--- config.mk ---
export PLATFORM = asap7
export DESIGN_NAME = i2s_sample_fifo
export DESIGN_NICKNAME = d
export VERILOG_FILES = /design/src/rtl/i2s_sample_fifo.sv
export SDC_FILE = /design/constraint.sdc
export NUM_CORES = 1
export LEC_CHECK = 0
export ABC_AREA = 1
export BUFFER_PORTS_ARGS = -buffer_cell BUFx4_ASAP7_75t_R
export CORE_ASPECT_RATIO = 0.8
export CORE_UTILIZATION = 35
export CORNER = WC
export CTS_CLUSTER_DIAMETER = 25
export DETAILED_ROUTE_END_ITERATION = 6
export MAX_ROUTING_LAYER = M5
export PLACE_DENSITY_LB_ADDON = 0.25
export SYNTH_ARGS = -nofsm -noshare
export SYNTH_HDL_FRONTEND = slang
export SYNTH_SLANG_ARGS = --single-unit
export TNS_END_PERCENT = 30
--- constraint.sdc ---
# times in ps, capacitances in fF
create_clock -name clk -period 643 [get_ports clk]
set_input_delay 32.15 -clock clk [delete_from_list [all_inputs] [get_ports clk]]
set_output_delay 32.15 -clock clk [all_outputs]
set_load 2 [all_outputs]
--- src/rtl/i2s_sample_fifo.sv ---
// Sample FIFO between the AVR register port and the I2S transmitter.
// Byte-pair pushes from the AVR; one pop per rising edge of lrck; refill request on low water.
module i2s_sample_fifo #(
   parameter int         AW       = 4,
   parameter logic [1:0] ADR_LO   = 2'b00,
   parameter logic [1:0] ADR_HI   = 2'b01,
   parameter logic [1:0] ADR_CTRL = 2'b10,
   parameter logic [1:0] ADR_LVL  = 2'b11
) (
   input  logic        clk,
   input  logic        reset,
   input  logic [7:0]  din,
   input  logic        wd,
   input  logic [1:0]  A,
   output logic [7:0]  dout,
   input  logic        lrck,
   output logic [15:0] sample_out,
   output logic        req
);

   localparam int          DEPTH    = 2 ** AW;
   localparam logic [AW:0] LVL_ZERO = {(AW + 1){1'b0}};
   localparam logic [AW:0] LVL_ONE  = {{AW{1'b0}}, 1'b1};
   localparam logic [AW:0] LVL_FULL = {1'b1, {AW{1'b0}}};
   localparam logic [AW:0] THR_RST  = (AW + 1)'(8);
   localparam logic [AW-1:0] PTR_ONE = {{(AW - 1){1'b0}}, 1'b1};

   logic [15:0]   mem_r [DEPTH];
   logic [AW-1:0] rd_ptr_r;
   logic [AW-1:0] wr_ptr_r;
   logic [AW:0]   level_r;
   logic [AW:0]   level_s;
   logic [AW:0]   threshold_r;
   logic [7:0]    lo_hold_r;
   logic          enable_r;
   logic          ovf_r;
   logic          unf_r;
   logic          lrck_d_r;

   logic          rise_s;
   logic          empty_s;
   logic          full_s;
   logic          wr_lo_s;
   logic          wr_hi_s;
   logic          wr_ctrl_s;
   logic          wr_lvl_s;
   logic          flush_s;
   logic          clr_s;
   logic          push_s;
   logic          pop_s;
   logic          ovf_set_s;
   logic          unf_set_s;

   // Strobe decode, push/pop qualification and next fill level
   always_comb begin
      rise_s    = lrck & ~lrck_d_r;
      empty_s   = (level_r == LVL_ZERO);
      full_s    = (level_r == LVL_FULL);
      wr_lo_s   = wd & (A == ADR_LO);
      wr_hi_s   = wd & (A == ADR_HI);
      wr_ctrl_s = wd & (A == ADR_CTRL);
      wr_lvl_s  = wd & (A == ADR_LVL);
      flush_s   = wr_ctrl_s & din[2];
      clr_s     = wr_ctrl_s & din[1];
      // full is judged on the starting level, so a same-cycle pop never makes room
      ovf_set_s = wr_hi_s & full_s;
      unf_set_s = rise_s & enable_r & empty_s;
      push_s    = wr_hi_s & ~full_s & ~flush_s;
      pop_s     = rise_s & enable_r & ~empty_s & ~flush_s;
      level_s   = level_r;
      if (flush_s) begin
         level_s = LVL_ZERO;
      end else if (push_s & ~pop_s) begin
         level_s = level_r + LVL_ONE;
      end else if (pop_s & ~push_s) begin
         level_s = level_r - LVL_ONE;
      end else begin
         level_s = level_r;
      end
   end

   // Register read mux
   always_comb begin
      dout = 8'h00;
      case (A)
         ADR_LO:   dout = lo_hold_r;
         ADR_HI:   dout = 8'h00;
         ADR_CTRL: dout = {ovf_r, unf_r, full_s, empty_s, 3'b000, enable_r};
         ADR_LVL:  dout = {{(7 - AW){1'b0}}, level_r};
         default:  dout = 8'h00;
      endcase
   end

   // Sample storage; contents need no reset
   always_ff @(posedge clk) begin
      if (push_s) begin
         mem_r[wr_ptr_r] <= {din, lo_hold_r};
      end
   end

   // Control, pointer, flag and output registers
   always_ff @(posedge clk or posedge reset) begin
      if (reset) begin
         rd_ptr_r    <= {AW{1'b0}};
         wr_ptr_r    <= {AW{1'b0}};
         level_r     <= LVL_ZERO;
         threshold_r <= THR_RST;
         lo_hold_r   <= 8'h00;
         enable_r    <= 1'b0;
         ovf_r       <= 1'b0;
         unf_r       <= 1'b0;
         lrck_d_r    <= 1'b0;
         sample_out  <= 16'h0000;
         req         <= 1'b1;
      end else begin
         lrck_d_r <= lrck;
         level_r  <= level_s;
         req      <= (level_s <= threshold_r);
         if (wr_lo_s) begin
            lo_hold_r <= din;
         end
         if (wr_lvl_s) begin
            threshold_r <= din[AW:0];
         end
         if (wr_ctrl_s) begin
            enable_r <= din[0];
         end
         if (flush_s) begin
            rd_ptr_r <= {AW{1'b0}};
            wr_ptr_r <= {AW{1'b0}};
         end else begin
            if (push_s) begin
               wr_ptr_r <= wr_ptr_r + PTR_ONE;
            end
            if (pop_s) begin
               rd_ptr_r <= rd_ptr_r + PTR_ONE;
            end
         end
         // mute on any rise that does not pop; flush leaves the held sample alone
         if (rise_s & ~flush_s) begin
            sample_out <= pop_s ? mem_r[rd_ptr_r] : 16'h0000;
         end
         if (ovf_set_s) begin
            ovf_r <= 1'b1;
         end else if (clr_s) begin
            ovf_r <= 1'b0;
         end
         if (unf_set_s) begin
            unf_r <= 1'b1;
         end else if (clr_s) begin
            unf_r <= 1'b0;
         end
      end
   end

endmodule
==> summary.txt, run 1 <==
Die
  – Number of I/O pins: 39
  – Area of the die: between 600 and 700 sq um
  – Row count: 79
  – Die Wd: around 29 um
  – Area inside the core boundary: approximately 570 sq um
  – Die height: 23.46 um
  – Initial Utilization: a little over a third

GRT
  – Total overflow reported by the global router: 0
  – Overall routing resource usage: between 10% and 20%
  – Number of global-route vias before repair: 11740
  – Largest net degree at the start of global routing: between 40 and 50
  – First-pass GRT wire length: around 6900 um

Synth
  – Register bit total from synthesis: between 300 and 400
  – Part of the Yosys area used for sequential elements: 45.87%
  – Cell type with the largest total area after synthesis: DFFHQNx1_ASAP7_75t_R
  – Synth top area cells: DFFHQNx1_ASAP7_75t_R (37%), AO21x1_ASAP7_75t_R (17%), NOR2x1_ASAP7_75t_R (13%)
  – Post-synthesis area per instance: 0.1311 sq um
  – Number of warnings reported in the yosys synthesis log: 1
  – Post-synth cell types: 32
  – Synth Cell Area: slightly above 200 sq um
  – Area share of the leading cell type in the synthesized netlist: between 30% and 40%
  – Instance count of the mapped netlist: approximately 1500

Setup path
  – Type of element capturing the critical path: register
  – Reg2reg path depth: 10
  – Crit path required time: between 700 and 800 ps
  – Source of the worst register-to-register timing path: level_r[3]$_DFF_PP0_
  – Reg-to-reg critical path endpoint: mem_r[10][4]$_DFFE_PP_
  – CP Launch Type: register
  – Kind of critical path: reg -> reg
  – Capturing element of the worst setup path: mem_r[10][4]$_DFFE_PP_
  – CP max FO: 32
  – Reg2reg setup slack: roughly 60 ps
  – Worst setup path startpoint: level_r[3]$_DFF_PP0_
  – Data arrival at the endpoint of the critical path: ~690 ps

Timing
  – Total Negative Setup Slacks: 0 ps
  – Actual slew at the worst max-slew pin: between 200 and 250 ps
  – Post-layout min period: just under 600 ps
  – Max Slew Vio Count: 0
  – Fmax achieved: between 1.5 and 2 GHz
  – RSZ-0062 raised after global routing: false
  – Slew HR: a little over a quarter
  – Fin Clk Skew: approximately 12 ps
  – Number of setup violations in the final report: 0
  – Final Hold Fails: 0
  – Share of the clock period used by the worst path: 90.45%

Clock tree
  – H-tree depth: 1
  – Worst-Skew Late Latency: around 130 ps
  – Cts repair resizes: 0
  – Clock tree from TritonCTS: done
  – Number of clock sinks seen by CTS: 303
  – Clock transition at the register clock pins on the worst setup and hold paths after CTS: about 24 ps
  – Clock buffers created by TritonCTS: 18
  – CTS root buffer: BUFx8_ASAP7_75t_R
  – Setup Fix Bufs, Post-CTS: 0
  – Cts-stage hold buffer count: 19
  – Maximum clock insertion buffer count: 3

Power and ir drop
  – Switch share: between 30% and 40%
  – Internal cell power: roughly 1400 uW
  – Leakage: between 2 and 2.5 uW
  – P per Cell Area: between 9000 and 10000 mW/mm^2
  – Switching power total: 642.3 uW
  – Relative contribution of the clock network to total power: approximately 16%
  – Portion of total power attributed to combinational logic: roughly 37%
  – Seq pwr share: 47.0%
  – Peak ir drop on the vdd network: between 0.003 and 0.004 V

Detailed routing
  – Detailed-route DRC error count: 0
  – M4 WL post-DR: 410 um
  – Routed Wire Length: 4608 um
  – Routed wirelength normalized by instance count: about 2.6 um
  – Residual antenna-violating net count after detailed routing: 0
  – Avg Vias per Cell: approximately 7.4
  – Top metal layer carrying routed signals: M5
  – Vias after detailed routing: between 10000 and 15000
  – Routed wl M3: ~1900 um
  – Detailed Routing Iterations Pass 1: 4
  – Wl on M2: approximately 2200 um
  – Starting DRT DRC Count: about 330

Place
  – IO Port Bufs: 38
  – Half-perimeter wire length after detailed placement: between 2000 and 3000 um
  – GP Congestion: between 0.6 and 0.7

Status
  – Status: completed

Cells and area
  – Post-layout util: between 30% and 40%
  – Most frequent standard cell in the layout excluding fill and tap cells: AO21x1_ASAP7_75t_R
  – Net count of the finished layout: about 1600
  – Synthesis-to-finish area growth: 7.602%
  – Highest-count cells in the layout ignoring fill and taps: AO21x1_ASAP7_75t_R (397), NOR2x1_ASAP7_75t_R (304), DFFHQNx1_ASAP7_75t_R (256), INVx1_ASAP7_75t_R (120)
  – Number of diodes added for antenna fixing: 0
  – Fraction of final layout cells with drive strength greater than 1: 13.32%

Run
  – Max-cap check violation count: 0

Worst hold path
  – Hold/Removal Path Class: in -> reg
critical path, stage by stage, from the launching register on:
cell	delay [ps]
DFFASRHQNx1_ASAP7_75t_R	126
NAND2x2_ASAP7_75t_R	52
INVx2_ASAP7_75t_R	19
NAND2x1_ASAP7_75t_R	19
OAI21x1_ASAP7_75t_R	25
BUFx2_ASAP7_75t_R	59
OR3x1_ASAP7_75t_R	71
NOR2x1_ASAP7_75t_R	22
BUFx3_ASAP7_75t_R	82
NOR2x1_ASAP7_75t_R	38
AO21x1_ASAP7_75t_R	38
logic make-up (layout without fill, tap and decap cells):
logic type                after synthesis  in the layout  synth area share [%]
AOI/OAI and AO/OA                     593            593                 29.15
and+or+nand+nor                       383            383                 17.23
DFF                                   303            303                 45.87
buffers and inverters                 253            262                 7.407
xor gates and xnor gates                4              4                0.3183
other                                   1             47               0.02170
sequential cells by signal (all words and copies together), names as in the netlist, 4 cells and up:
name and cells:
mem_r 256, level_r 5, threshold_r 5, sample_out 16
lo_hold_r 8, wr_ptr_r 4, rd_ptr_r 4
stage by stage:
| step | total power, uW | instances | cell area, sq um | setup slack [ps] | hold slack, ps |
|---|---|---|---|---|---|
| floorplan | 1585 | 1583 | 203.6 | 100.1 | 13.29 |
| global placement | 1692 | 1737 | 208.2 | 80.48 | 56.53 |
| detailed placement | 1696 | 1737 | 208.2 | 76.01 | 56.17 |
| CTS | 2013 | 1788 | 216.7 | 66.89 | 0.05815 |
| global route | 2080 | 1790 | 216.9 | 40.81 | 0.6690 |
| finish | 2006 | 1790 | 216.9 | 61.39 | 3.416 |
power groups by stage:
stage / logic, uW / clock network (uW) / registers (uW)
floorplan: 646 / 0 / 940
global placement: 736 / 0 / 956
detailed placement: 739 / 0 / 957
CTS: 744 / 326 / 944
global route: 786 / 338 / 956
finish: 742 / 322 / 943
cells in the mapped netlist, drive strengths merged:
cell and n:
AO32 18, AO221 32, AO22 6, OR3 24, DFFASRHQN 47, OA21 44
XOR2 4, AND3 13, NAND2 22, AND2 7, AOI211 2, OA211 5
AO21 397, OAI22 19, NOR2 309, AOI21 40, BUF 125, NAND3 5
NOR3 3, OAI21 29, INV 128, AO31 1, DFFHQN 256, TIEHI 1
metal layers:
layer  GRT usage [%]  vias to the layer above
M2             22.36                     7449
M3             14.25                      602
M6                 -                        0
M4             1.991                       46
M5            0.7862                        0
M1                 -                     5177
M7                 -                        -
layout make-up:
| cell class | count | area (sq um) |
|---|---|---|
| Fill cell | 2714 | 354.4 |
| Multi-Input combinational cell | 980 | 94.13 |
| Sequential cell | 303 | 92.47 |
| Timing Repair Buffer | 102 | 9.462 |
| Clock buffer | 29 | 6.692 |
| Inverter | 128 | 5.817 |
| Tap cell | 198 | 5.774 |
| Tie cell | 47 | 2.056 |
| Clock inverter | 3 | 0.4957 |
worst min path at each step:
stage                       from                  endpoint  slack, ps  cells after the start
after global placement      lrck        lrck_d_r$_DFF_PP0_         57                      1
final                     din[3]  lo_hold_r[3]$_DFFE_PP0P_          3                      3
after floorplan             lrck        lrck_d_r$_DFF_PP0_         13                      0
after detailed placement    lrck        lrck_d_r$_DFF_PP0_         56                      1
after CTS                 din[6]   mem_r[12][14]$_DFFE_PP_       0.06                      3
after global routing      din[5]    mem_r[8][13]$_DFFE_PP_        0.7                      3
No activity file was read; power rests on OpenSTA's default activity.
==> run 2, diff against run 1 <==
--- a/config.mk
+++ b/config.mk
@@ -13,7 +13,7 @@
 export CTS_CLUSTER_DIAMETER = 25
 export DETAILED_ROUTE_END_ITERATION = 6
 export MAX_ROUTING_LAYER = M5
-export PLACE_DENSITY_LB_ADDON = 0.25
+export PLACE_DENSITY_LB_ADDON = 0.05
 export SYNTH_ARGS = -nofsm -noshare
 export SYNTH_HDL_FRONTEND = slang
 export SYNTH_SLANG_ARGS = --single-unit
==> run 2 against run 1 <==
Flip-flop and latch count is the same. Cell count grew 0.56%. Critical endpoint is now req$_DFF_PP1_. Highest routed layer unchanged. Non-clock buffer count grew 9. Setup slack lost 7.3 ps. Register-to-register slack lost 7 ps.
==> summary.txt, run 2 (synthesis results as in run 1) <==
Place
  – Half-perimeter wire length after detailed placement: 3217 um
  – GP Congestion: roughly 0.6
  – IO Port Bufs: 38
  – Post-placement setup slack: about 55 ps
  – Cell area after placement: around 210 sq um

Timing
  – Post-route worst setup slack: approximately 54 ps
  – Max Slew Vio Count: 0
  – Actual slew at the worst max-slew pin: ~260 ps
  – Final Hold Fails: 0
  – Fmax achieved: around 1.7 GHz
  – Total Negative Setup Slacks: 0 ps
  – Number of setup violations in the final report: 0
  – Slew HR: roughly a fifth
  – Fin Clk Skew: between 10 and 15 ps
  – Share of the clock period used by the worst path: approximately nine tenths
  – Hold_ws: around 5.2 ps
  – RSZ-0062 raised after global routing: false
  – Post-layout min period: between 500 and 600 ps

Clock tree
  – Number of clock sinks seen by CTS: a little over 300
  – Worst-Skew Late Latency: 128 ps
  – H-tree depth: 1
  – Clock tree from TritonCTS: done
  – CTS root buffer: BUFx8_ASAP7_75t_R
  – Cts repair resizes: 0
  – Clock buffers created by TritonCTS: 19
  – Clock transition at the register clock pins on the worst setup and hold paths after CTS: about 25 ps
  – Maximum clock insertion buffer count: 3

Detailed routing
  – Avg Vias per Cell: around 7.5
  – Routed wirelength normalized by instance count: approximately 2.9 um
  – Starting DRT DRC Count: 341
  – Detailed-route DRC error count: 0
  – Vias after detailed routing: around 13000
  – Detailed Routing Iterations Pass 1: 4
  – Residual antenna-violating net count after detailed routing: 0
  – Routed Wire Length: 5153 um

Cells and area
  – Top Registers: mem_r (256), sample_out (16), lo_hold_r (8)
  – Highest-count cells in the layout ignoring fill and taps: AO21x1_ASAP7_75t_R (397), NOR2x1_ASAP7_75t_R (304), DFFHQNx1_ASAP7_75t_R (256), INVx1_ASAP7_75t_R (119), BUFx2_ASAP7_75t_R (53)
  – Synthesis-to-finish area growth: 8.072%
  – Flip-flop count of the largest register, all copies and words added: roughly 260
  – Net count of the finished layout: 1604
  – Final instance area: 217.8 sq um
  – Most frequent standard cell in the layout excluding fill and tap cells: AO21x1_ASAP7_75t_R
  – Largest reg by FF count: mem_r
  – Number of filler cells placed in the layout: around 2800
  – Fraction of final layout cells with drive strength greater than 1: ~14%
  – Number of diodes added for antenna fixing: 0

Setup path
  – Kind of critical path: reg -> reg
  – Critical path buffers and inverters: 2
  – Data arrival at the endpoint of the critical path: 683 ps
  – CP most frequent cell: OAI21x1_ASAP7_75t_R
  – Kind of cell adding the most delay to the critical path: compound AO/OA/AOI/OAI gates
  – CP Launch Type: register
  – CP max stage delay: 127 ps
  – Crit-path cells: NAND2x2, INVx2, NAND2x1, OAI21x1, AOI21x1, INVx5, NOR2x2, NOR2x2, NAND2x2, NOR2x1, OAI21x1, NOR2x1, OAI21x1
  – CP max FO: 10
  – Crit path required time: between 700 and 800 ps
  – Type of element capturing the critical path: register
  – Worst path slowest cell: DFFASRHQNx1_ASAP7_75t_R

GRT
  – Largest net degree at the start of global routing: 77
  – Total overflow reported by the global router: 0
  – Number of global-route vias before repair: roughly 12000
  – Overall routing resource usage: approximately an eighth
  – First-pass GRT wire length: between 7000 and 8000 um

Power and ir drop
  – Peak ir drop on the vdd network: 0.002966 V
  – P per Cell Area: 9263 mW/mm^2
  – Leakage: 2.370 uW

Die
  – Row count: 79
  – Area inside the core boundary: ~570 sq um
  – Die Wd: just under 30 um
  – Area of the die: around 680 sq um
  – Initial Utilization: 35.28%
  – Die height: around 23 um
  – Number of I/O pins: 39

Run
  – Max-cap check violation count: 0

Worst hold path
  – Hold/Removal Path Class: in -> reg

Status
  – Status: completed
-- run 2: cell types whose count changed in the layout (fill, tap and decap cells not counted), sizes merged --
cell,change
INV,+4
CKINVDC,+1
BUF,+5
-- run 2: layout make-up --
class	count	area [sq um]	share of cell area (%)
flip-flops and latches	303	92.47	42.45
clock buffers	25	6.444	2.958
tie cells	47	2.056	0.9437
inverters	128	5.817	2.671
well taps	198	5.774	2.650
repair buffers	111	9.958	4.571
clock inverters	8	1.196	0.5488
multi-input cells	980	94.13	43.21
-- run 2: worst paths after layout --
| path | cells past startpoint | slack, ps | to | from |
|---|---|---|---|---|
| setup / recovery | 13 | 54 | req$_DFF_PP1_ | level_r[3]$_DFF_PP0_ |
| hold / removal | 3 | 5 | lo_hold_r[2]$_DFFE_PP0P_ | din[2] |
| setup reg to reg | 13 | 54 | req$_DFF_PP1_ | level_r[3]$_DFF_PP0_ |
| hold reg to reg | 1 | 82 | sample_out[7]$_DFFE_PP0P_ | sample_out[7]$_DFFE_PP0P_ |
| max in group asynchronous | 6 | 473 | level_r[0]$_DFF_PP0_ | reset |
| min in group asynchronous | 5 | 21 | wr_ptr_r[3]$_DFFE_PP0P_ | reset |
-- run 2: worst reg2reg max path: cells and delay by family (launching register included) --
kind | cells | stage delay (ps)
flops | 1 | 127
simple gates | 7 | 179
buf+inv | 2 | 62
compound gates | 4 | 187
-- run 2: timing repair --
action                     in CTS  in global routing
setup buffers                   0                  0
setup endpoints to repair       0                  0
hold buffers                   22                  1
hold endpoints to repair      159                  7
-- run 2: metal layers --
metal	vias to the layer above	global-route usage (%)	wire length (um)
M7	-	-	0
M6	0	-	0
M5	0	0.8743	66
M4	42	1.422	271
M3	478	16.11	2224
M2	7718	25.52	2592
M1	5197	-	-
-- run 2: where the power goes --
part | switching (uW) | internal, uW | total [uW]
registers | 147 | 795 | 943
logic | 342 | 400 | 743
clock network | 163 | 168 | 332
total | 651 | 1360 | 2020
-- run 2: stage by stage --
stage | std cells | util, % | power [uW]
after floorplan | 1583 | - | 1585
after global placement | 1744 | 36.50 | 1702
after detailed placement | 1744 | 36.50 | 1701
after CTS | 1799 | 38.12 | 2030
after global routing | 1800 | 38.13 | 2097
final | 1800 | 38.13 | 2018
